==> src/rtl/mole_game_pkg.sv <==
// Shared types and widths for the whack-a-mole game controller.
package mole_game_pkg;

   localparam int unsigned SCORE_W     = 16;
   localparam int unsigned TIMER_W     = 8;
   localparam int unsigned LIVE_W      = 3;
   localparam int unsigned LEVEL_W     = 4;
   localparam int unsigned COMBO_W     = 3;
   localparam int unsigned PTS_PER_HIT = 10;

   typedef enum logic [2:0] {
      IDLE,
      PLAY,
      PAUSE,
      WIN,
      LOSE
   } state_t;

endpackage

==> src/rtl/mole_slot.sv <==
// One hole: an up flag plus its lifetime timer. A hit in the same cycle as
// expiry wins, so expire_c is suppressed while hit is asserted.
module mole_slot
   import mole_game_pkg::*;
(
   input  logic               clk,
   input  logic               reset,
   input  logic               load,
   input  logic [TIMER_W-1:0] value,
   input  logic               tick,
   input  logic               hit,
   input  logic               clear,
   output logic               up,
   output logic               expire_c
);

   logic               up_q, up_d;
   logic [TIMER_W-1:0] timer_q, timer_d;

   assign up       = up_q;
   assign expire_c = up_q & tick & ~hit & (timer_q == '0);

   // Next slot state: clear/hit/expiry lower the mole, load raises it, tick counts down.
   always_comb begin
      up_d    = up_q;
      timer_d = timer_q;
      if (clear || (hit && up_q) || expire_c) begin
         up_d    = 1'b0;
         timer_d = '0;
      end else if (load) begin
         up_d    = 1'b1;
         timer_d = value;
      end else if (tick && up_q) begin
         timer_d = timer_q - TIMER_W'(1);
      end
   end

   // Slot registers.
   always_ff @(posedge clk) begin
      if (reset) begin
         up_q    <= 1'b0;
         timer_q <= '0;
      end else begin
         up_q    <= up_d;
         timer_q <= timer_d;
      end
   end

endmodule

==> src/rtl/mole_game_fsm.sv <==
// N-hole whack-a-mole session controller: spawning, hits, expiries, lives,
// levels, pause, win/lose. Optional MOLE_GAME_COMBO_EN adds a hit-streak
// multiplier and exports it on the combo port.
module mole_game_fsm
   import mole_game_pkg::*;
#(
   parameter int unsigned N_HOLES    = 12,
   parameter int unsigned MAX_ACTIVE = 3,
   parameter int unsigned LIVES      = 5,
   parameter int unsigned MAX_LEVEL  = 6,
   parameter int unsigned LEVEL_STEP = 100,
   parameter int unsigned BASE_LIFE  = 40,
   parameter int unsigned LIFE_STEP  = 5,
   parameter int unsigned MIN_LIFE   = 8,
   parameter int unsigned SPAWN_GAP  = 10
) (
   input  logic               clk,
   input  logic               reset,
   input  logic               tick,
   input  logic [15:0]        rnd,
   input  logic [N_HOLES-1:0] click_hole,
   input  logic               click_pause,
   input  logic               click_any,
   output logic [N_HOLES-1:0] mole_up,
   output logic [SCORE_W-1:0] score,
   output logic [LIVE_W-1:0]  live,
   output logic [LEVEL_W-1:0] level,
   output logic               is_start,
   output logic               is_pause,
   output logic               is_win,
   output logic               is_lose,
   output logic               hit_pulse,
   output logic               miss_pulse
`ifdef MOLE_GAME_COMBO_EN
   ,output logic [COMBO_W-1:0] combo
`endif
);

   localparam int unsigned IDX_W   = $clog2(N_HOLES);
   localparam int unsigned CNT_W   = IDX_W + 1;
   localparam int unsigned SPAWN_W = $clog2(SPAWN_GAP + 1);
   localparam int unsigned ARITH_W = 24;

   state_t               state_q, state_d;
   logic [SCORE_W-1:0]   score_q, score_d;
   logic [LIVE_W-1:0]    live_q, live_d;
   logic [LEVEL_W-1:0]   level_q, level_d;
   logic [SPAWN_W-1:0]   spawn_cnt_q, spawn_cnt_d;
   logic                 hit_q, hit_d, miss_q, miss_d;
   logic                 start_q, start_d, pause_q, pause_d;
   logic                 win_q, win_d, lose_q, lose_d;
   logic [COMBO_W-1:0]   combo_q, combo_d, mult_c;

   logic [N_HOLES-1:0]   up_vec, exp_vec, hit_vec, load_vec;
   logic                 play_active, tick_play, clear_all, spawn_due, do_spawn;
   logic [CNT_W-1:0]     n_up, n_hit, n_exp, probe;
   logic [IDX_W-1:0]     start_idx, spawn_idx;
   logic                 spawn_found;
   logic [TIMER_W-1:0]   life_val;
   logic [ARITH_W-1:0]   base_sum, life_dec, pts_c, sum_c;
   logic                 unused_rnd;

   assign unused_rnd  = ^rnd[15:12];
   assign play_active = (state_q == PLAY) & ~click_pause;
   assign tick_play   = tick & play_active;
   assign hit_vec     = click_hole & up_vec & {N_HOLES{play_active}};
   assign spawn_due   = tick_play & (spawn_cnt_q == SPAWN_W'(1));
   assign do_spawn    = spawn_due & (n_up < CNT_W'(MAX_ACTIVE)) & spawn_found;

`ifdef MOLE_GAME_COMBO_EN
   assign mult_c = (combo_q == '0) ? COMBO_W'(1) : combo_q;
   assign combo  = combo_q;
`else
   assign mult_c = COMBO_W'(1);
`endif

   for (genvar g = 0; g < N_HOLES; g++) begin : g_slot
      mole_slot u_slot (
         .clk      (clk),
         .reset    (reset),
         .load     (load_vec[g]),
         .value    (life_val),
         .tick     (tick_play),
         .hit      (hit_vec[g]),
         .clear    (clear_all),
         .up       (up_vec[g]),
         .expire_c (exp_vec[g])
      );
   end

   // Population counts, free-hole probe from the random start, and spawn lifetime.
   always_comb begin
      n_up        = '0;
      n_hit       = '0;
      n_exp       = '0;
      probe       = '0;
      spawn_found = 1'b0;
      spawn_idx   = '0;
      start_idx   = IDX_W'(rnd[7:0] % 8'(N_HOLES));
      for (int i = 0; i < N_HOLES; i++) begin
         n_up  = n_up  + CNT_W'(up_vec[i]);
         n_hit = n_hit + CNT_W'(hit_vec[i]);
         n_exp = n_exp + CNT_W'(exp_vec[i]);
      end
      for (int k = 0; k < N_HOLES; k++) begin
         probe = CNT_W'(start_idx) + CNT_W'(k);
         if (probe >= CNT_W'(N_HOLES)) probe = probe - CNT_W'(N_HOLES);
         if (!spawn_found && !up_vec[probe[IDX_W-1:0]]) begin
            spawn_found = 1'b1;
            spawn_idx   = probe[IDX_W-1:0];
         end
      end
      base_sum = ARITH_W'(BASE_LIFE) + ARITH_W'(rnd[11:8]);
      life_dec = ARITH_W'(level_q - LEVEL_W'(1)) * ARITH_W'(LIFE_STEP);
      if (base_sum < life_dec + ARITH_W'(MIN_LIFE)) life_val = TIMER_W'(MIN_LIFE);
      else                                          life_val = TIMER_W'(base_sum - life_dec);
   end

   // Next-state and session bookkeeping.
   always_comb begin
      state_d     = state_q;
      score_d     = score_q;
      live_d      = live_q;
      level_d     = level_q;
      spawn_cnt_d = spawn_cnt_q;
      combo_d     = combo_q;
      hit_d       = 1'b0;
      miss_d      = 1'b0;
      load_vec    = '0;
      pts_c       = '0;
      sum_c       = '0;
      unique case (state_q)
         IDLE: if (click_any) state_d = PLAY;
         PLAY: begin
            if (click_pause) begin
               state_d = PAUSE;
            end else begin
               hit_d  = |hit_vec;
               miss_d = |exp_vec;
               pts_c  = ARITH_W'(PTS_PER_HIT) * ARITH_W'(level_q) * ARITH_W'(mult_c) * ARITH_W'(n_hit);
               sum_c  = ARITH_W'(score_q) + pts_c;
               score_d = (sum_c > ARITH_W'(16'hFFFF)) ? '1 : SCORE_W'(sum_c);
               if (ARITH_W'(n_exp) >= ARITH_W'(live_q)) live_d = '0;
               else                                     live_d = live_q - LIVE_W'(n_exp);
               if (ARITH_W'(score_d) >= ARITH_W'(LEVEL_STEP) * ARITH_W'(level_q))
                  level_d = level_q + LEVEL_W'(1);
               if (tick_play)
                  spawn_cnt_d = spawn_due ? SPAWN_W'(SPAWN_GAP) : spawn_cnt_q - SPAWN_W'(1);
               if (do_spawn) load_vec[spawn_idx] = 1'b1;
               if (|exp_vec)                                  combo_d = COMBO_W'(1);
               else if (|hit_vec && combo_q < COMBO_W'(4))    combo_d = combo_q + COMBO_W'(1);
               if (ARITH_W'(level_d) > ARITH_W'(MAX_LEVEL)) state_d = WIN;
               else if (live_d == '0)                       state_d = LOSE;
            end
         end
         PAUSE: if (click_pause) state_d = PLAY;
         WIN, LOSE: begin
            if (click_any) begin
               state_d     = IDLE;
               score_d     = '0;
               live_d      = LIVE_W'(LIVES);
               level_d     = LEVEL_W'(1);
               spawn_cnt_d = SPAWN_W'(SPAWN_GAP);
               combo_d     = COMBO_W'(1);
            end
         end
         default: state_d = IDLE;
      endcase
      clear_all = (state_d == WIN) || (state_d == LOSE);
      start_d   = (state_d == PLAY) || (state_d == PAUSE);
      pause_d   = (state_d == PAUSE);
      win_d     = (state_d == WIN);
      lose_d    = (state_d == LOSE);
   end

   // Session registers.
   always_ff @(posedge clk) begin
      if (reset) begin
         state_q     <= IDLE;
         score_q     <= '0;
         live_q      <= LIVE_W'(LIVES);
         level_q     <= LEVEL_W'(1);
         spawn_cnt_q <= SPAWN_W'(SPAWN_GAP);
         combo_q     <= COMBO_W'(1);
         hit_q       <= 1'b0;
         miss_q      <= 1'b0;
         start_q     <= 1'b0;
         pause_q     <= 1'b0;
         win_q       <= 1'b0;
         lose_q      <= 1'b0;
      end else begin
         state_q     <= state_d;
         score_q     <= score_d;
         live_q      <= live_d;
         level_q     <= level_d;
         spawn_cnt_q <= spawn_cnt_d;
         combo_q     <= combo_d;
         hit_q       <= hit_d;
         miss_q      <= miss_d;
         start_q     <= start_d;
         pause_q     <= pause_d;
         win_q       <= win_d;
         lose_q      <= lose_d;
      end
   end

   assign mole_up    = up_vec;
   assign score      = score_q;
   assign live       = live_q;
   assign level      = level_q;
   assign is_start   = start_q;
   assign is_pause   = pause_q;
   assign is_win     = win_q;
   assign is_lose    = lose_q;
   assign hit_pulse  = hit_q;
   assign miss_pulse = miss_q;

endmodule
==> config.mk <==
export PLATFORM = asap7
export DESIGN_NAME = mole_game_fsm
export DESIGN_NICKNAME = d
export VERILOG_FILES = /design/src/rtl/mole_game_pkg.sv /design/src/rtl/mole_slot.sv /design/src/rtl/mole_game_fsm.sv
export SDC_FILE = /design/constraint.sdc
export NUM_CORES = 1
export LEC_CHECK = 0
export ABC_AREA = 1
export ABC_CLOCK_PERIOD_IN_PS = 1615
export BUFFER_PORTS_ARGS = -buffer_cell BUFx2_ASAP7_75t_R
export CORE_AREA = 1 1 20.4 20.6
export CORNER = TC
export CTS_CLUSTER_SIZE = 30
export DETAILED_ROUTE_END_ITERATION = 12
export DIE_AREA = 0 0 21.4 21.6
export PLACE_DENSITY = 0.9
export SLEW_MARGIN = 20
export SYNTH_ARGS = -nofsm -noshare
export SYNTH_HDL_FRONTEND = slang
export SYNTH_SLANG_ARGS = --single-unit
==> constraint.sdc <==
# times in ps, capacitances in fF
create_clock -name clk -period 1615 [get_ports clk]
set_input_delay 161.5 -clock clk [delete_from_list [all_inputs] [get_ports clk]]
set_output_delay 161.5 -clock clk [all_outputs]
set_load 10 [all_outputs]
# Yosys cells after proc, flatten, opt, wreduce, memory -nomap -nowiden
# Index checks and enable logic that the tools add are counted.
op_classes:
  mul: 4
  n_mux: 118
  eq_ne: 12
  addsub: 76
  div_mod_pow: 1
  reduce_logical: 128
  order_cmp: 32
  bitwise: 57
op_table:
  columns: ["cell", "n"]
  rows:
  - ["two-way mux 8 bit", 25]
  - ["two-way mux 4 bit", 33]
  - ["adder 5 x 1 -> 5 bit", 21]
  - ["zero test 8 bit", 12]
  - ["subtractor 8 x 1 -> 8 bit, second input constant", 12]
  - ["< comparator 4 x 5 -> 1 bit, second input constant", 13]
  - ["greater-or-equal comparator 5 x 4 -> 1 bit, second input constant", 11]
  - ["binary-select mux 1 bit (select 4 bit)", 12]
  - ["two-way mux 16 bit", 3]
  - ["subtractor 4 bit, second input constant", 12]
  - ["AND 1 bit", 41]
  - ["logical AND 1 bit", 36]
  - ["two-way mux 12 bit", 3]
  - ["two-way mux 3 bit", 11]
  - ["case mux 16 bit (2 select lines)", 1]
  - ["logical OR 1 bit", 26]
  - ["nonzero test 2 bit", 13]
  - ["OR reduction 2 bit", 13]
  - ["two-way mux 1 bit", 25]
  - ["AND 12 bit", 2]
  - ["< comparator 7 x 24 -> 1 bit", 1]
  - ["OR reduction 12 bit", 2]
  - ["zero test 1 bit", 21]
  - ["adder 4 x 3 -> 5 bit, second input constant", 4]
  - ["other kinds (42)", 75]
word_totals:
  output_inout_bits: 41
  reg_bits: 144
  elab_cells: 463
  inputBits: 33

# Longest topological paths before layout
# Gate-level depths: netlist of run 1.
logic_depth:
  ltp_word: 47
  mapped_depth: 53
  depth_no_buf: 50

# By module
# Synthesis of run 1 repeated with hierarchy kept, for this count alone.
unflattened:
  cells_unflattened: 1947
  area_unflattened_um2: 218.933
modules_own_cells:
  columns: ["module", "cells_each", "seq_area_each_um2", "area_each_um2", "n_inst"]
  rows:
  - ["mole_slot", 81, 2.624, 9.798, 12]
  - ["mole_game_fsm", 975, 10.206, 101.360, 1]

# Worst setup path after synthesis of run 1
# OpenSTA, ideal clock, no wires.
synth_path:
  path_type: "input to register"
  startpoint: "input click_pause"
  endpoint: "register g_slot[6].u_slot.timer_q[0]"
  arrival_ps: 1547.4
  slack_ps: 46.2
  path_buffers: 4
  t_required_ps: 1593.6
  setup_time_ps: 21.4
  cell_stages: 50
  cell_sequence: "INVx1 AND2x2 AND3x1 XOR2x2 XOR2x2 XOR2x2 XNOR2x2 XOR2x2 XOR2x2 FAx1 INVx1 AND2x2 FAx1 INVx1 FAx1 BUFx2 INVx1 AND2x2 [... 14 more ...] OAI21x1 AOI21x1 NOR2x2 INVx2 AO21x1 OAI21x1 INVx1 OAI21x1 OAI21x1 AOI21x1 OAI21x1 NAND3x1 AOI21x1 OAI21x1 BUFx6f BUFx12f BUFx12f NOR3x2"
synth_via:
  elab_chain_len: 31
  elab_cells_between_ends: 110
  cone_classes: "add/sub: 24; mul: 1; order compare: 4; eq/ne: 2; mux: 16; bitwise: 55; reduce/logical: 8"
synth_rtl:
  columns: ["item", "line_no", "source"]
  rows:
  - ["start, declared", "mole_game_fsm.sv:22", "input logic click_pause,"]
  - ["inverter 1 bit", "mole_game_fsm.sv:64", "assign play_active = (state_q == PLAY) & ~click_pause;"]
  - ["AND 1 bit", "mole_game_fsm.sv:64", null]
  - ["AND 12 bit or AND 1 bit (tied branches)", "mole_game_fsm.sv:66, mole_game_fsm.sv:65", null]
  - ["adder 1 x 1 -> 2 bit (tied with other cells)", "mole_game_fsm.sv:102", "n_hit = n_hit + CNT_W'(hit_vec[i]);"]
  - ["adder 2 x 1 -> 3 bit or AND 1 bit (tied branches)", "mole_game_fsm.sv:102, mole_slot.sv:21", null]
  - ["adder 3 x 1 -> 4 bit or AND 1 bit (tied branches)", "mole_game_fsm.sv:102, mole_slot.sv:21", null]
  - ["adder 4 x 1 -> 5 bit or adder 1 x 1 -> 2 bit (tied branches)", "mole_game_fsm.sv:102, mole_game_fsm.sv:103", null]
  - ["adder 5 x 1 -> 5 bit or adder 2 x 1 -> 3 bit (tied branches)", "mole_game_fsm.sv:102, mole_game_fsm.sv:103", null]
  - ["[... 14 more ...]", null, null]
  - ["> comparator 4 x 3 -> 1 bit or two-way mux 3 bit (tied branches)", "mole_game_fsm.sv:152, mole_game_fsm.sv:153", null]
  - ["two-way mux 3 bit", "mole_game_fsm.sv:152", "if (ARITH_W'(level_d) > ARITH_W'(MAX_LEVEL)) state_d = WIN;"]
  - ["two-way mux 3 bit", "mole_game_fsm.sv:135", "if (click_pause) begin"]
  - ["case mux 3 bit (4 select lines)", "mole_game_fsm.sv:132", "unique case (state_q)"]
  - ["equality test 3 x 2 -> 1 bit or equality test 3 bit (tied branches)", "mole_game_fsm.sv:169", "clear_all = (state_d == WIN) || (state_d == LOSE);"]
  - ["logical OR 1 bit", "mole_game_fsm.sv:169", null]
  - ["logical OR 1 bit (2 in a row)", "mole_slot.sv:27", "if (clear || (hit && up_q) || expire_c) begin"]
  - ["OR reduction 2 bit (no line)", null, null]
  - ["end signal, assigned", "mole_slot.sv:45", "timer_q <= timer_d;"]
  - ["end, declared", "mole_slot.sv:18", "logic [TIMER_W-1:0] timer_q, timer_d;"]
# Several ways; a longest one is shown, not always the timed one. The select of a mux whose other input is x is not followed.
# A chain may end at the register's enable or synchronous reset.

# Worst setup path after layout of run 1
layout_path:
  startpoint: "register state_q[0]"
  endpoint: "register g_slot[2].u_slot.timer_q[1]"
layout_via:
  elab_chain_len: 31
  elab_cells_between_ends: 117
  cone_classes: "add/sub: 24; mul: 1; order compare: 4; eq/ne: 6; mux: 18; bitwise: 54; reduce/logical: 10"
layout_rtl:
  columns: ["item", "line_no", "source"]
  rows:
  - ["start, declared", "mole_game_fsm.sv:44", "state_t state_q, state_d;"]
  - ["start signal, assigned", "mole_game_fsm.sv:192", "state_q <= state_d;"]
  - ["equality test 3 x 1 -> 1 bit", "mole_game_fsm.sv:64, mole_game_fsm.sv:132", null]
  - ["AND 1 bit", "mole_game_fsm.sv:64", null]
  - ["AND 12 bit or AND 1 bit (tied branches)", "mole_game_fsm.sv:66, mole_game_fsm.sv:65", null]
  - ["adder 1 x 1 -> 2 bit (tied with other cells)", "mole_game_fsm.sv:102", null]
  - ["adder 2 x 1 -> 3 bit or AND 1 bit (tied branches)", "mole_game_fsm.sv:102, mole_slot.sv:21", null]
  - ["adder 3 x 1 -> 4 bit or AND 1 bit (tied branches)", "mole_game_fsm.sv:102, mole_slot.sv:21", null]
  - ["adder 4 x 1 -> 5 bit or adder 1 x 1 -> 2 bit (tied branches)", "mole_game_fsm.sv:102, mole_game_fsm.sv:103", null]
  - ["adder 5 x 1 -> 5 bit or adder 2 x 1 -> 3 bit (tied branches)", "mole_game_fsm.sv:102, mole_game_fsm.sv:103", null]
  - ["[... 14 more ...]", null, null]
  - ["> comparator 4 x 3 -> 1 bit or two-way mux 3 bit (tied branches)", "mole_game_fsm.sv:152, mole_game_fsm.sv:153", null]
  - ["two-way mux 3 bit", "mole_game_fsm.sv:152", null]
  - ["two-way mux 3 bit", "mole_game_fsm.sv:135", null]
  - ["case mux 3 bit (4 select lines)", "mole_game_fsm.sv:132", null]
  - ["equality test 3 x 2 -> 1 bit or equality test 3 bit (tied branches)", "mole_game_fsm.sv:169", null]
  - ["logical OR 1 bit", "mole_game_fsm.sv:169", null]
  - ["logical OR 1 bit (2 in a row)", "mole_slot.sv:27", null]
  - ["OR reduction 2 bit (no line)", null, null]
  - ["end signal, assigned", "mole_slot.sv:45", null]
  - ["end, declared", "mole_slot.sv:18", null]
# Several ways; a longest one is shown, not always the timed one. The select of a mux whose other input is x is not followed.

==> results of run 1 <==
-- power breakdown --
part           internal (W)  switching (W)  total [W]
sequential         0.000105    0.000000580   0.000106
clock             0.0000524      0.0000537   0.000106
combinational     0.0000201      0.0000531  0.0000733
total              0.000178       0.000107   0.000285
-- worst paths after layout --
check / start / end / slack, ps / cells after the start
max: state_q[0] / g_slot[2].u_slot.timer_q[1] / 48 / 46
min: score[15] / score[15] / 67 / 1
max reg2reg: state_q[0] / g_slot[2].u_slot.timer_q[1] / 48 / 46
min reg2reg: score[15] / score[15] / 67 / 1
-- synthesized netlist by cell type, types with 3 or more instances --
cell,n,area share
AOI22x1_ASAP7_75t_R,3,0.0021
XNOR2x2_ASAP7_75t_R,32,0.024
DFFHQNx1_ASAP7_75t_R,143,0.20
BUFx6f_ASAP7_75t_R,3,0.0021
BUFx12f_ASAP7_75t_R,3,0.0037
OA21x2_ASAP7_75t_R,50,0.024
OAI22x1_ASAP7_75t_R,8,0.0055
AND2x2_ASAP7_75t_R,112,0.046
NAND2x1_ASAP7_75t_R,125,0.052
BUFx2_ASAP7_75t_R,49,0.017
NOR2x1_ASAP7_75t_R,194,0.081
INVx1_ASAP7_75t_R,280,0.058
OR3x1_ASAP7_75t_R,27,0.011
NAND3x1_ASAP7_75t_R,42,0.032
BUFx3_ASAP7_75t_R,12,0.0050
XOR2x2_ASAP7_75t_R,78,0.059
NOR2x2_ASAP7_75t_R,8,0.0055
AO32x1_ASAP7_75t_R,19,0.011
INVx2_ASAP7_75t_R,7,0.0019
OAI21x1_ASAP7_75t_R,88,0.049
NOR3x2_ASAP7_75t_R,21,0.029
FAx1_ASAP7_75t_R,33,0.032
OR4x1_ASAP7_75t_R,7,0.0034
AND3x1_ASAP7_75t_R,108,0.045
OR2x2_ASAP7_75t_R,5,0.0021
AO22x1_ASAP7_75t_R,3,0.0019
OR5x1_ASAP7_75t_R,3,0.0017
AOI21x1_ASAP7_75t_R,92,0.051
AOI211x1_ASAP7_75t_R,3,0.0025
NOR3x1_ASAP7_75t_R,106,0.081
AND4x1_ASAP7_75t_R,6,0.0029
MAJx2_ASAP7_75t_R,6,0.0037
AO21x1_ASAP7_75t_R,117,0.049
-- cell type report --
type	instances	area share
clock buffer	18	0.0161
clock inverter	14	0.0121
inverter	288	0.0573
multi-input combinational	1305	0.675
sequential	143	0.187
tap	144	0.0189
timing repair buffer	89	0.0328
-- cells in the final DEF, fill, tap and decap left out, types with 16 or more instances in the layout --
master and instances:
FAx1_ASAP7_75t_R 33, OAI21x1_ASAP7_75t_R 88, NAND2x1_ASAP7_75t_R 125, AO32x1_ASAP7_75t_R 19, INVx1_ASAP7_75t_R 278, OA21x2_ASAP7_75t_R 50
XOR2x2_ASAP7_75t_R 78, AND3x1_ASAP7_75t_R 107, NOR3x1_ASAP7_75t_R 106, NOR3x2_ASAP7_75t_R 21, BUFx3_ASAP7_75t_R 16, XNOR2x2_ASAP7_75t_R 32
AOI21x1_ASAP7_75t_R 92, OR3x1_ASAP7_75t_R 27, AO21x1_ASAP7_75t_R 117, BUFx2_ASAP7_75t_R 69, NAND3x1_ASAP7_75t_R 42, NOR2x1_ASAP7_75t_R 194
DFFHQNx1_ASAP7_75t_R 143, AND2x2_ASAP7_75t_R 112, BUFx10_ASAP7_75t_R 17
-- per-stage QoR --
stage | utilization | hold WS [ps] | power, W
2_1_floorplan | - | 61.2 | 0.000173
3_3_place_gp | 0.573 | 65.3 | 0.000181
3_5_place_dp | 0.573 | 66.3 | 0.000182
4_1_cts | 0.590 | 66.5 | 0.000284
5_1_grt | 0.592 | 68.5 | 0.000290
6_report | 0.592 | 67.1 | 0.000285
-- per-layer routing --
metal,vias to the layer above,GRT usage,share of wire
M7,-,0,0
M6,0,0,0
M5,0,0.0215,0.023
M3,1105,0.247,0.52
M4,105,0.0207,0.12
M1,5864,-,-
M2,8227,0.259,0.34
-- repair_timing --
item	CTS	global route
setup endpoints to repair	102	107
pin swaps	1	9
setup buffers	2	6
gates resized for setup	0	7
-- kinds of logic after synthesis --
group                      after synthesis  synth area share
AOI/OAI and AO/OA                      387             0.197
xor gates and xnor gates               110            0.0837
buffers and inverters                  357            0.0892
adders and majority gates               39            0.0357
and+or+nand+nor                        769             0.396
DFF                                    143             0.198
-- flip-flops by register name, summed over array words and instances, names as in the netlist --
name and count:
g_slot.u_slot.timer_q 96, g_slot.u_slot.up 12, hit_pulse 1, is_pause 1, is_start 1, is_win 1, level 4, live 3
miss_pulse 1, score 16, spawn_cnt_q 4, state_q 3
==> results.rst, run 1 <==
.. list-table::
   :header-rows: 1

   * - Metric
     - Value
   * - Design Area, Final
     - roughly 220 um2
   * - Summed instance area of the synthesized netlist
     - about 210 um2
   * - Time the final worst path needs with I/O delays and setup
     - around 1600 ps
   * - Grt total ovfl
     - 0
   * - Weighted congestion reported at the end of routability-driven placement
     - roughly 0.6
   * - Overall track demand over capacity in global routing
     - 0.114
   * - Number of standard-cell rows in the floorplan
     - 72
   * - F_max
     - approximately 640 MHz
   * - Count of endpoints failing hold in the final timing report
     - 0
   * - Total length of routed M3 wires
     - between 2000 and 2500 um
   * - Number of distinct library cells after synthesis
     - roughly 40
   * - WL M2
     - roughly 1500 um
   * - Outcome
     - completed
   * - Final TNS setup
     - 0 ps
   * - Die height
     - approximately 22 um
   * - Number of detailed-routing iterations run before antenna repair
     - 4
   * - Crit path kind
     - register to register
   * - Register area
     - roughly 42 um2
   * - TritonCTS sink count
     - 143
   * - Fin Clk Skew
     - slightly below 9 ps
   * - Area growth from synthesis to final layout
     - 5.57%
   * - Wire length after detailed routing
     - about 4400 um
   * - Maximum number of pins on one net before global-route repair
     - between 50 and 60
   * - Area of the die
     - 462 um2
   * - Average routed wire per standard cell
     - around 2.2 um
   * - Post-Syn Nets
     - roughly 1900
   * - Endpoint required time on the critical path
     - 1683 ps
   * - Max Cap Viol
     - 0
   * - Post-route DRC
     - 0
   * - Placeable Area
     - 376 um2
   * - Arr. time, crit path
     - 1635 ps
   * - Slew of the pin with the lowest slew margin
     - between 200 and 250 ps
   * - Leakage power
     - around 220 nW
   * - Pwr/cell area
     - roughly 1300 nW/um2
   * - Post-DR vias/cell
     - approximately 7.6
   * - Clock tree from TritonCTS
     - built
   * - Number of warning messages in the yosys log
     - 1
   * - Final WS setup
     - 47.5 ps
   * - Remaining max-slew budget at the tightest pin
     - 0.293
   * - NumNets Final
     - 1910
   * - Number of setup violations in the final report
     - 0
   * - Flip-flop and latch count after synthesis
     - 143
   * - Filler Cell Count
     - about 1700
   * - Share of async-settable or async-resettable flops after synthesis
     - 0
   * - HPWL after DPL
     - 3340 um
   * - Clock buffer count from CTS
     - 17
   * - Worst slack after detailed placement
     - -70.9 ps
   * - Number of H-tree branching levels
     - 4
   * - Sequential-to-total area share from yosys stat
     - 0.198
   * - Mean Syn Cell Area
     - about 0.12 um2
   * - Cell with the most instances on the worst path
     - FAx1_ASAP7_75t_R
   * - Crit Path Max Fanout
     - 51
   * - Starting Density
     - 0.561
   * - Cell class contributing the biggest share of worst-path delay
     - adder cells
   * - Number of buffers on the longest clock path
     - 2
   * - Number of global-route vias before repair
     - roughly 14000
   * - M4 layer wire length in the routed design
     - 514 um
   * - Cell at the slowest stage of the critical path
     - FAx1_ASAP7_75t_R
   * - Sort of element at the end of the critical path
     - register
   * - CTS Root Buffer Type
     - BUFx4_ASAP7_75t_R
   * - Global-route wire length before repair
     - a little under 7000 um
   * - Antenna violation net count after detailed routing
     - 0
   * - Cell Count, Final, Fillers Out
     - between 2000 and 2500
   * - Delay contributed by the slowest stage of the critical path
     - 82 ps
   * - Final critical-path share of the clock period
     - 0.971
   * - Max-slew violations
     - 0
   * - Worst VDD drop
     - 782 uV
   * - Area of combinational cells with multiple inputs
     - about 150 um2
   * - Clock latency at the later pin of the worst-skew pair
     - slightly below 90 ps
   * - Count of antenna diodes in the layout
     - 0
   * - Class of the tightest hold or removal check
     - register to register
   * - Post-CTS clock slew at the launch and capture registers of the worst setup and hold paths
     - 18 ps
   * - Drt initial violations
     - between 300 and 400
   * - Total instance count after detailed placement
     - approximately 2000
   * - Number of top-level pins
     - 74
   * - Die W
     - between 20 and 25 um
   * - Number of port buffers
     - around 70
   * - Post-DP Area
     - about 220 um2
   * - Gate count after technology mapping
     - ~1800
   * - Kind of start point of the critical path
     - register
   * - # hold bufs at CTS
     - 0
   * - Crit path buf inv count
     - 9
   * - Via Count
     - between 15000 and 20000
   * - Fraction of layout cells with a size suffix above 1
     - 0.242
   * - Most used flip-flop cell after synthesis
     - DFFHQNx1_ASAP7_75t_R
(Power assumes the default switching activity.)
==> inputs of run 2 (changes only) <==
--- a/config.mk
+++ b/config.mk
@@ -8,13 +8,15 @@
 export ABC_AREA = 1
 export ABC_CLOCK_PERIOD_IN_PS = 1615
 export BUFFER_PORTS_ARGS = -buffer_cell BUFx2_ASAP7_75t_R
-export CORE_AREA = 1 1 20.4 20.6
+export CORE_AREA = 1 1 20.7 20.9
 export CORNER = TC
 export CTS_CLUSTER_SIZE = 30
 export DETAILED_ROUTE_END_ITERATION = 12
-export DIE_AREA = 0 0 21.4 21.6
+export DIE_AREA = 0 0 21.7 21.9
 export PLACE_DENSITY = 0.9
 export SLEW_MARGIN = 20
 export SYNTH_ARGS = -nofsm -noshare
 export SYNTH_HDL_FRONTEND = slang
+export SYNTH_HIERARCHICAL = 1
+export SYNTH_MINIMUM_KEEP_SIZE = 0
 export SYNTH_SLANG_ARGS = --single-unit
==> run 2 against run 1 <==
Against the previous run: count of clock-buffer cells in the layout up 4; core utilization increased by 2.0 points; wire length increased by 6.8%; critical path type unchanged; highest routed layer unchanged; global-route usage grew 0.40 points; die area up 2.8%.
==> results.rst, run 2 <==
.. list-table::
   :header-rows: 1

   * - Metric
     - Value
   * - Post-route DRC
     - 0 (unchanged)
   * - NumNets Final
     - 2132 (was 1910)
   * - Most common cell after layout, fill and taps aside
     - INVx1_ASAP7_75t_R (unchanged)
   * - Number of warning messages in the yosys log
     - 44 (was 1)
   * - Maximum number of pins on one net before global-route repair
     - 33 (was 52)
   * - Die height
     - 21.9 um (was 21.6 um)
   * - Largest Register
     - g_slot.u_slot/timer_q (was g_slot.u_slot.timer_q)
   * - Number of detailed-routing iterations run before antenna repair
     - 4 (unchanged)
   * - Sequential-to-total area share from yosys stat
     - 0.190 (was 0.198)
   * - Arr. time, crit path
     - 1624 ps (was 1635 ps)
   * - Number of H-tree branching levels
     - 4 (unchanged)
   * - Area growth from synthesis to final layout
     - 8.36% (was 5.57%)
   * - Top-area cell type share of the netlist area
     - 0.190 (was 0.198)
   * - Number of port buffers
     - 69 (unchanged)
   * - Worst flop-to-flop path endpoint
     - g_slot[7].u_slot/timer_q[6] (was g_slot[2].u_slot.timer_q[1])
   * - Total instance count after detailed placement
     - 2166 (was 1961)
   * - Cell Count, Final, Fillers Out
     - 2224 (was 2001)
   * - Pwr/cell area
     - 1190 nW/um2 (was 1280 nW/um2)
   * - TritonCTS sink count
     - 143 (unchanged)
   * - Number of distinct library cells after synthesis
     - 43 (was 41)
   * - Clock buffer count from CTS
     - 17 (unchanged)
   * - CP Launch Point
     - state_q[1] (was state_q[0])
   * - Design Area, Final
     - 237 um2 (was 223 um2)
   * - Post-DR vias/cell
     - 7.44 (was 7.65)
   * - Top cells by area in the synthesized netlist
     - DFFHQNx1_ASAP7_75t_R 19%, AOI21x1_ASAP7_75t_R 10%, NOR2x1_ASAP7_75t_R 9.7% (was DFFHQNx1_ASAP7_75t_R 20%, NOR3x1_ASAP7_75t_R 8.1%, NOR2x1_ASAP7_75t_R 8.1%)
   * - Post-CTS clock slew at the launch and capture registers of the worst setup and hold paths
     - 18 ps (about the same)
   * - Area of the die
     - 475 um2 (was 462 um2)
   * - Clock latency at the later pin of the worst-skew pair
     - 88 ps (was 89 ps)
   * - Die W
     - 21.7 um (was 21.4 um)
   * - Share of async-settable or async-resettable flops after synthesis
     - 0 (unchanged)
   * - Cell at the slowest stage of the critical path
     - FAx1_ASAP7_75t_R (unchanged)
   * - Mean Syn Cell Area
     - 0.112 um2 (was 0.117 um2)
   * - F_max
     - 644 MHz (was 638 MHz)
   * - Start of the worst register-to-register path
     - state_q[1] (was state_q[0])
   * - Grt total ovfl
     - 0 (unchanged)
   * - Antenna violation net count after detailed routing
     - 0 (unchanged)
   * - Count of endpoints failing hold in the final timing report
     - 0 (unchanged)
   * - Final critical-path share of the clock period
     - 0.961 (was 0.971)
   * - Flip-flop and latch count after synthesis
     - 143 (unchanged)
   * - Max Cap Viol
     - 0 (unchanged)
   * - Crit path kind
     - register to register (unchanged)
   * - Cell class contributing the biggest share of worst-path delay
     - adder cells (unchanged)
   * - Weighted congestion reported at the end of routability-driven placement
     - 0.629 (was 0.604)
   * - Total number of cells along the worst setup path
     - 53 (was 46)
   * - Number of standard-cell rows in the floorplan
     - 73 (was 72)
   * - Max-slew violations
     - 0 (unchanged)
   * - Kind of start point of the critical path
     - register (unchanged)
   * - Most used flip-flop cell after synthesis
     - DFFHQNx1_ASAP7_75t_R (unchanged)
   * - Wire length after detailed routing
     - 4650 um (was 4350 um)
   * - Summed instance area of the synthesized netlist
     - 219 um2 (was 211 um2)
   * - R2r worst-path depth
     - 53 (was 46)
   * - # hold bufs at CTS
     - 0 (unchanged)
   * - Global-route wire length before repair
     - 7470 um (was 6900 um)
   * - Number of flip-flops in the largest register
     - 96 (unchanged)
   * - Via Count
     - 16600 (was 15300)
   * - Leakage power
     - 246 nW (was 221 nW)
   * - Most common cell in the synthesized netlist
     - INVx1_ASAP7_75t_R (unchanged)
   * - Number of top-level pins
     - 74 (unchanged)
   * - HPWL after DPL
     - 3620 um (was 3340 um)
   * - Delay contributed by the slowest stage of the critical path
     - 78 ps (was 82 ps)
   * - Cell with the most instances on the worst path
     - INVx1_ASAP7_75t_R (was FAx1_ASAP7_75t_R)
   * - Hold depth
     - 1 (unchanged)
   * - Gate count after technology mapping
     - 1947 (was 1805)
   * - Leading area contributor after synthesis
     - DFFHQNx1_ASAP7_75t_R (unchanged)
   * - Number of setup violations in the final report
     - 0 (unchanged)
   * - Endpoint required time on the critical path
     - 1687 ps (was 1683 ps)
   * - Drt initial violations
     - 378 (was 384)
   * - Outcome
     - completed (unchanged)
   * - Crit Path Max Fanout
     - 12 (was 51)
   * - Tot Pwr
     - 0.000281 W (was 0.000285 W)
   * - Top library cells by usage in the layout, fill and taps aside
     - 263 x INVx1_ASAP7_75t_R, 242 x NOR2x1_ASAP7_75t_R, 191 x AOI21x1_ASAP7_75t_R (was 278 x INVx1_ASAP7_75t_R, 194 x NOR2x1_ASAP7_75t_R, 143 x DFFHQNx1_ASAP7_75t_R)
   * - Fin Clk Skew
     - 6.54 ps (was 8.64 ps)
   * - Slew of the pin with the lowest slew margin
     - 194 ps (was 226 ps)
   * - Final core utilization
     - 0.612 (was 0.592)
   * - Fraction of layout cells with a size suffix above 1
     - 0.255 (was 0.242)
   * - Average routed wire per standard cell
     - 2.09 um (was 2.18 um)
   * - Remaining max-slew budget at the tightest pin
     - 0.395 (was 0.293)
   * - Number of global-route vias before repair
     - 15700 (was 14400)
   * - Number of buffers on the longest clock path
     - 2 (unchanged)
   * - Clock tree from TritonCTS
     - built (unchanged)
   * - CTS Root Buffer Type
     - BUFx4_ASAP7_75t_R (unchanged)
   * - Post-DP Area
     - 228 um2 (was 215 um2)
   * - Final WS setup
     - 62.9 ps (was 47.5 ps)
   * - Crit path buf inv count
     - 16 (was 9)
   * - Endpoint of the worst setup timing path
     - g_slot[7].u_slot/timer_q[6] (was g_slot[2].u_slot.timer_q[1])
   * - Count of antenna diodes in the layout
     - 0 (unchanged)
   * - Sort of element at the end of the critical path
     - register (unchanged)
   * - Class of the tightest hold or removal check
     - register to register (unchanged)
   * - Starting Density
     - 0.565 (was 0.561)
   * - Placeable Area
     - 387 um2 (was 376 um2)
   * - Worst slack after detailed placement
     - -91.8 ps (was -70.9 ps)
   * - Time the final worst path needs with I/O delays and setup
     - 1552 ps (was 1567 ps)
   * - Overall track demand over capacity in global routing
     - 0.118 (was 0.114)
   * - Setup slack on the worst flop-to-flop path
     - 63 ps (was 48 ps)
   * - Worst VDD drop
     - 630 uV (was 782 uV)
   * - Synth top cells by count
     - 265 x INVx1_ASAP7_75t_R, 243 x NOR2x1_ASAP7_75t_R, 191 x AOI21x1_ASAP7_75t_R, 186 x NAND2x1_ASAP7_75t_R, 156 x AND2x2_ASAP7_75t_R (was 280 x INVx1_ASAP7_75t_R, 194 x NOR2x1_ASAP7_75t_R, 143 x DFFHQNx1_ASAP7_75t_R, 125 x NAND2x1_ASAP7_75t_R, 117 x AO21x1_ASAP7_75t_R)
-- run 2: cell count changes in the layout (fill, tap and decap cells not counted), moves of 37 or more --
cell	before	now
NOR2x1_ASAP7_75t_R	194	242
OAI21x1_ASAP7_75t_R	88	145
AOI21x1_ASAP7_75t_R	92	191
NAND2x1_ASAP7_75t_R	125	186
NOR3x1_ASAP7_75t_R	106	21
AND3x1_ASAP7_75t_R	107	46
XOR2x2_ASAP7_75t_R	78	38
AND2x2_ASAP7_75t_R	112	156
NAND2x2_ASAP7_75t_R	2	39
-- run 2: repair_timing --
action                                 4_1_cts  5_1_grt
setup buffers                                9       17
pin swaps                                    1        8
endpoints found under the hold margin        0        0
resized for setup                            0        1
setup endpoints to repair                  108      108
-- run 2: layout make-up --
type | instances | area (um2)
tie cells | 24 | 1.05
flip-flops and latches | 143 | 41.7
multi-input cells | 1478 | 161
fillers | 1720 | 150
clock buffers | 22 | 4.68
repair buffers | 122 | 10.4
inverters | 279 | 12.5
well taps | 146 | 4.26
clock inverters | 10 | 1.46
-- run 2: metrics by stage --
| step | TNS [ps] | hold WS, ps |
|---|---|---|
| 2_1_floorplan | 0 | 52.0 |
| 3_3_place_gp | -7148 | 53.4 |
| 3_5_place_dp | -9545 | 54.0 |
| 4_1_cts | 0 | 54.0 |
| 5_1_grt | -21.9 | 55.0 |
| 6_report | 0 | 54.3 |
-- run 2: power breakdown --
part / switching [W] / total, W / internal, W
combinational: 0.0000426 / 0.0000620 / 0.0000192
sequential: 0.000000626 / 0.000106 / 0.000106
clock: 0.0000486 / 0.000113 / 0.0000643
-- run 2: layer usage --
layer | part of all wire | routed length [um] | GRT usage
M5 | 0.018 | 86 | 0.0186
M6 | 0 | 0 | 0
M3 | 0.55 | 2540 | 0.268
M7 | 0 | 0 | 0
M4 | 0.11 | 511 | 0.0197
M2 | 0.33 | 1510 | 0.258
-- run 2: cell families after synthesis --
kind of cell | count (synthesis) | share of synthesized area
adder cells (fa/ha/maj) | 38 | 0.0341
buffers and inverters | 325 | 0.0738
other | 1 | 0.000200
XOR/XNOR | 62 | 0.0457
AO/OA/AOI/OAI | 574 | 0.296
AND/OR/NAND/NOR | 804 | 0.360
flip-flops | 143 | 0.190
-- run 2: worst register-to-register path: cells and delay by family (launching register included) --
family | cells | stage delay, ps
fa+ha+maj | 8 | 407
simple gates | 16 | 402
buf+inv | 16 | 340
compound gates | 12 | 286
flops | 1 | 64
xor+xnor | 1 | 36
-- run 2: how the worst min path moves through the flow --
stage | start | end | slack, ps
after floorplan | score[6] | score[6] | 52
after global placement | score[4] | score[4] | 53
after detailed placement | score[6] | score[6] | 54
after CTS | score[6] | score[6] | 54
after global routing | score[6] | score[6] | 55
final | score[6] | score[6] | 54
==> inputs of run 3 (changes only) <==
--- a/config.mk
+++ b/config.mk
@@ -10,6 +10,7 @@
 export BUFFER_PORTS_ARGS = -buffer_cell BUFx2_ASAP7_75t_R
 export CORE_AREA = 1 1 20.7 20.9
 export CORNER = TC
+export CTS_BUF_LIST = BUFx8_ASAP7_75t_R BUFx16f_ASAP7_75t_R
 export CTS_CLUSTER_SIZE = 30
 export DETAILED_ROUTE_END_ITERATION = 12
 export DIE_AREA = 0 0 21.7 21.9
==> run 3 against run 2 <==
Against the previous run: first-iteration DRC count is 6.6% higher; sequential power hardly changed; global-route usage is 0.15 points higher; wire length is 1.4% higher; maximum frequency is 0.30% lower; critical endpoint is now g_slot[2].u_slot/up; largest cell class unchanged.
==> results.rst, run 3 (same netlist as run 2, synthesis figures left out) <==
.. list-table::
   :header-rows: 1

   * - Metric
     - Value
   * - Cell with the most instances on the worst path
     - INVx1_ASAP7_75t_R (unchanged)
   * - Die height
     - 21.9 um (unchanged)
   * - Number of port buffers
     - 69 (unchanged)
   * - Overall track demand over capacity in global routing
     - 0.119 (was 0.118)
   * - Outcome
     - completed (unchanged)
   * - Leakage power
     - 251 nW (was 246 nW)
   * - Worst VDD drop
     - 1010 uV (was 630 uV)
   * - CTS Root Buffer Type
     - BUFx8_ASAP7_75t_R (was BUFx4_ASAP7_75t_R)
   * - Post-route DRC
     - 0 (unchanged)
   * - Cell at the slowest stage of the critical path
     - FAx1_ASAP7_75t_R (unchanged)
   * - # hold bufs at CTS
     - 0 (unchanged)
   * - Via Count
     - 16700 (was 16600)
   * - Number of detailed-routing iterations run before antenna repair
     - 4 (unchanged)
   * - Wire length after detailed routing
     - 4720 um (was 4650 um)
   * - TritonCTS sink count
     - 143 (unchanged)
   * - Endpoint required time on the critical path
     - 1677 ps (was 1687 ps)
   * - Sort of element at the end of the critical path
     - register (unchanged)
   * - Register area
     - 41.7 um2 (unchanged)
   * - Pwr/cell area
     - 1290 nW/um2 (was 1190 nW/um2)
   * - F_max
     - 642 MHz (was 644 MHz)
   * - Crit path kind
     - register to register (unchanged)
   * - Clock latency at the later pin of the worst-skew pair
     - 86 ps (was 88 ps)
   * - Final TNS setup
     - 0 ps (unchanged)
   * - Crit Path Max Fanout
     - 12 (unchanged)
   * - Maximum number of pins on one net before global-route repair
     - 33 (unchanged)
   * - Post-DR vias/cell
     - 7.47 (was 7.44)
   * - Delay contributed by the slowest stage of the critical path
     - 78 ps (about the same)
   * - Number of global-route vias before repair
     - 15800 (was 15700)
   * - Cell Count, Final, Fillers Out
     - 2236 (was 2224)
   * - Global-route wire length before repair
     - 7540 um (was 7470 um)
   * - Clock buffer count from CTS
     - 17 (unchanged)
   * - Average routed wire per standard cell
     - 2.11 um (was 2.09 um)
   * - Time the final worst path needs with I/O delays and setup
     - 1557 ps (was 1552 ps)
   * - Max Cap Viol
     - 0 (unchanged)
   * - Most common cell after layout, fill and taps aside
     - INVx1_ASAP7_75t_R (unchanged)
   * - Count of antenna diodes in the layout
     - 0 (unchanged)
   * - Fin Clk Skew
     - 13.8 ps (was 6.54 ps)
   * - Placeable Area
     - 387 um2 (unchanged)
   * - Area growth from synthesis to final layout
     - 9.60% (was 8.36%)
   * - Number of setup violations in the final report
     - 0 (unchanged)
   * - Largest Register
     - g_slot.u_slot/timer_q (unchanged)
   * - Kind of start point of the critical path
     - register (unchanged)
   * - Area of combinational cells with multiple inputs
     - 161 um2 (unchanged)
   * - Count of endpoints failing hold in the final timing report
     - 0 (unchanged)
   * - Design Area, Final
     - 240 um2 (was 237 um2)
   * - NumNets Final
     - 2144 (was 2132)
   * - Weighted congestion reported at the end of routability-driven placement
     - 0.629 (unchanged)
   * - Post-DP Area
     - 228 um2 (unchanged)
   * - Grt total ovfl
     - 0 (unchanged)
   * - Tot Pwr
     - 0.000310 W (was 0.000281 W)
   * - Antenna violation net count after detailed routing
     - 0 (unchanged)
   * - Die W
     - 21.7 um (unchanged)
   * - Top library cells by usage in the layout, fill and taps aside
     - 263 x INVx1_ASAP7_75t_R, 242 x NOR2x1_ASAP7_75t_R, 191 x AOI21x1_ASAP7_75t_R (unchanged)
   * - Max-slew violations
     - 0 (unchanged)
   * - Number of standard-cell rows in the floorplan
     - 73 (unchanged)
   * - Arr. time, crit path
     - 1619 ps (was 1624 ps)
   * - Fraction of layout cells with a size suffix above 1
     - 0.259 (was 0.255)
   * - HPWL after DPL
     - 3620 um (unchanged)
   * - Number of H-tree branching levels
     - 4 (unchanged)
   * - Filler Cell Count
     - 1693 (was 1720)
   * - Post-CTS clock slew at the launch and capture registers of the worst setup and hold paths
     - 14 ps (was 18 ps)
   * - Number of flip-flops in the largest register
     - 96 (unchanged)
   * - Clock tree from TritonCTS
     - built (unchanged)
   * - Starting Density
     - 0.565 (unchanged)
   * - Area of the die
     - 475 um2 (unchanged)
   * - Number of buffers on the longest clock path
     - 2 (unchanged)
   * - Remaining max-slew budget at the tightest pin
     - 0.401 (was 0.395)
   * - Slew of the pin with the lowest slew margin
     - 192 ps (was 194 ps)
   * - Total instance count after detailed placement
     - 2166 (unchanged)
   * - Number of top-level pins
     - 74 (unchanged)
   * - Drt initial violations
     - 403 (was 378)
   * - Final critical-path share of the clock period
     - 0.964 (was 0.961)
   * - Class of the tightest hold or removal check
     - register to register (unchanged)
[run 3: changes by cell type in the layout (fill, tap and decap cells not counted), sizes merged]
cell	delta
BUF	+11
INV	+1
[run 3: report_power, final]
group	internal, W	leakage, nW	switching [W]
Sequential	0.000106	31.3	0.000000614
Combinational	0.0000194	209	0.0000426
Clock	0.0000864	11.3	0.0000545
Total	0.000212	251	0.0000977
[run 3: layout make-up]
class,instances,share of cell area
Clock buffer,21,0.0262
Clock inverter,11,0.00632
Inverter,279,0.0520
Multi-Input combinational cell,1478,0.672
Sequential cell,143,0.174
Tap cell,146,0.0177
Tie cell,24,0.00437
Timing Repair Buffer,134,0.0478
[run 3: stage by stage]
step,util,hold slack (ps),setup slack [ps]
4_1_cts,0.612,54.1,22.1
5_1_grt,0.619,54.3,-6.86
3_3_place_gp,0.589,53.4,-68.2
6_report,0.619,54.0,58.2
3_5_place_dp,0.589,54.0,-91.8
2_1_floorplan,-,52.0,0.414
[run 3: routing by layer]
| layer | track usage | part of all wire | routed length [um] |
|---|---|---|---|
| M2 | 0.261 | 0.32 | 1530 |
| M3 | 0.270 | 0.55 | 2580 |
| M4 | 0.0195 | 0.11 | 507 |
| M5 | 0.0218 | 0.021 | 99 |
| M6 | 0 | 0 | 0 |
| M7 | 0 | 0 | 0 |
[run 3: worst paths after layout]
check                           startpoint             endpoint  slack [ps]  cells after the start
worst min register to register    score[6]             score[6]          54                      1
worst max register to register  state_q[1]  g_slot[2].u_slot/up          58                     54
worst max-delay path            state_q[1]  g_slot[2].u_slot/up          58                     54
worst min-delay path              score[6]             score[6]          54                      1
[run 3: worst max-delay path: cells and delay by family, from the launching register on]
family,cells,cell delay (ps)
xor gates and xnor gates,1,26
DFF,1,60
adders and majority gates,8,406
buffers and inverters,18,374
AOI/OAI and AO/OA,12,269
and+or+nand+nor,15,378
[run 3: timing repair]
item | 4_1_cts | 5_1_grt
setup endpoints to repair | 108 | 108
cloned | 0 | 0
setup buffers | 11 | 27
pin swaps | 1 | 13
gates resized for setup | 0 | 1
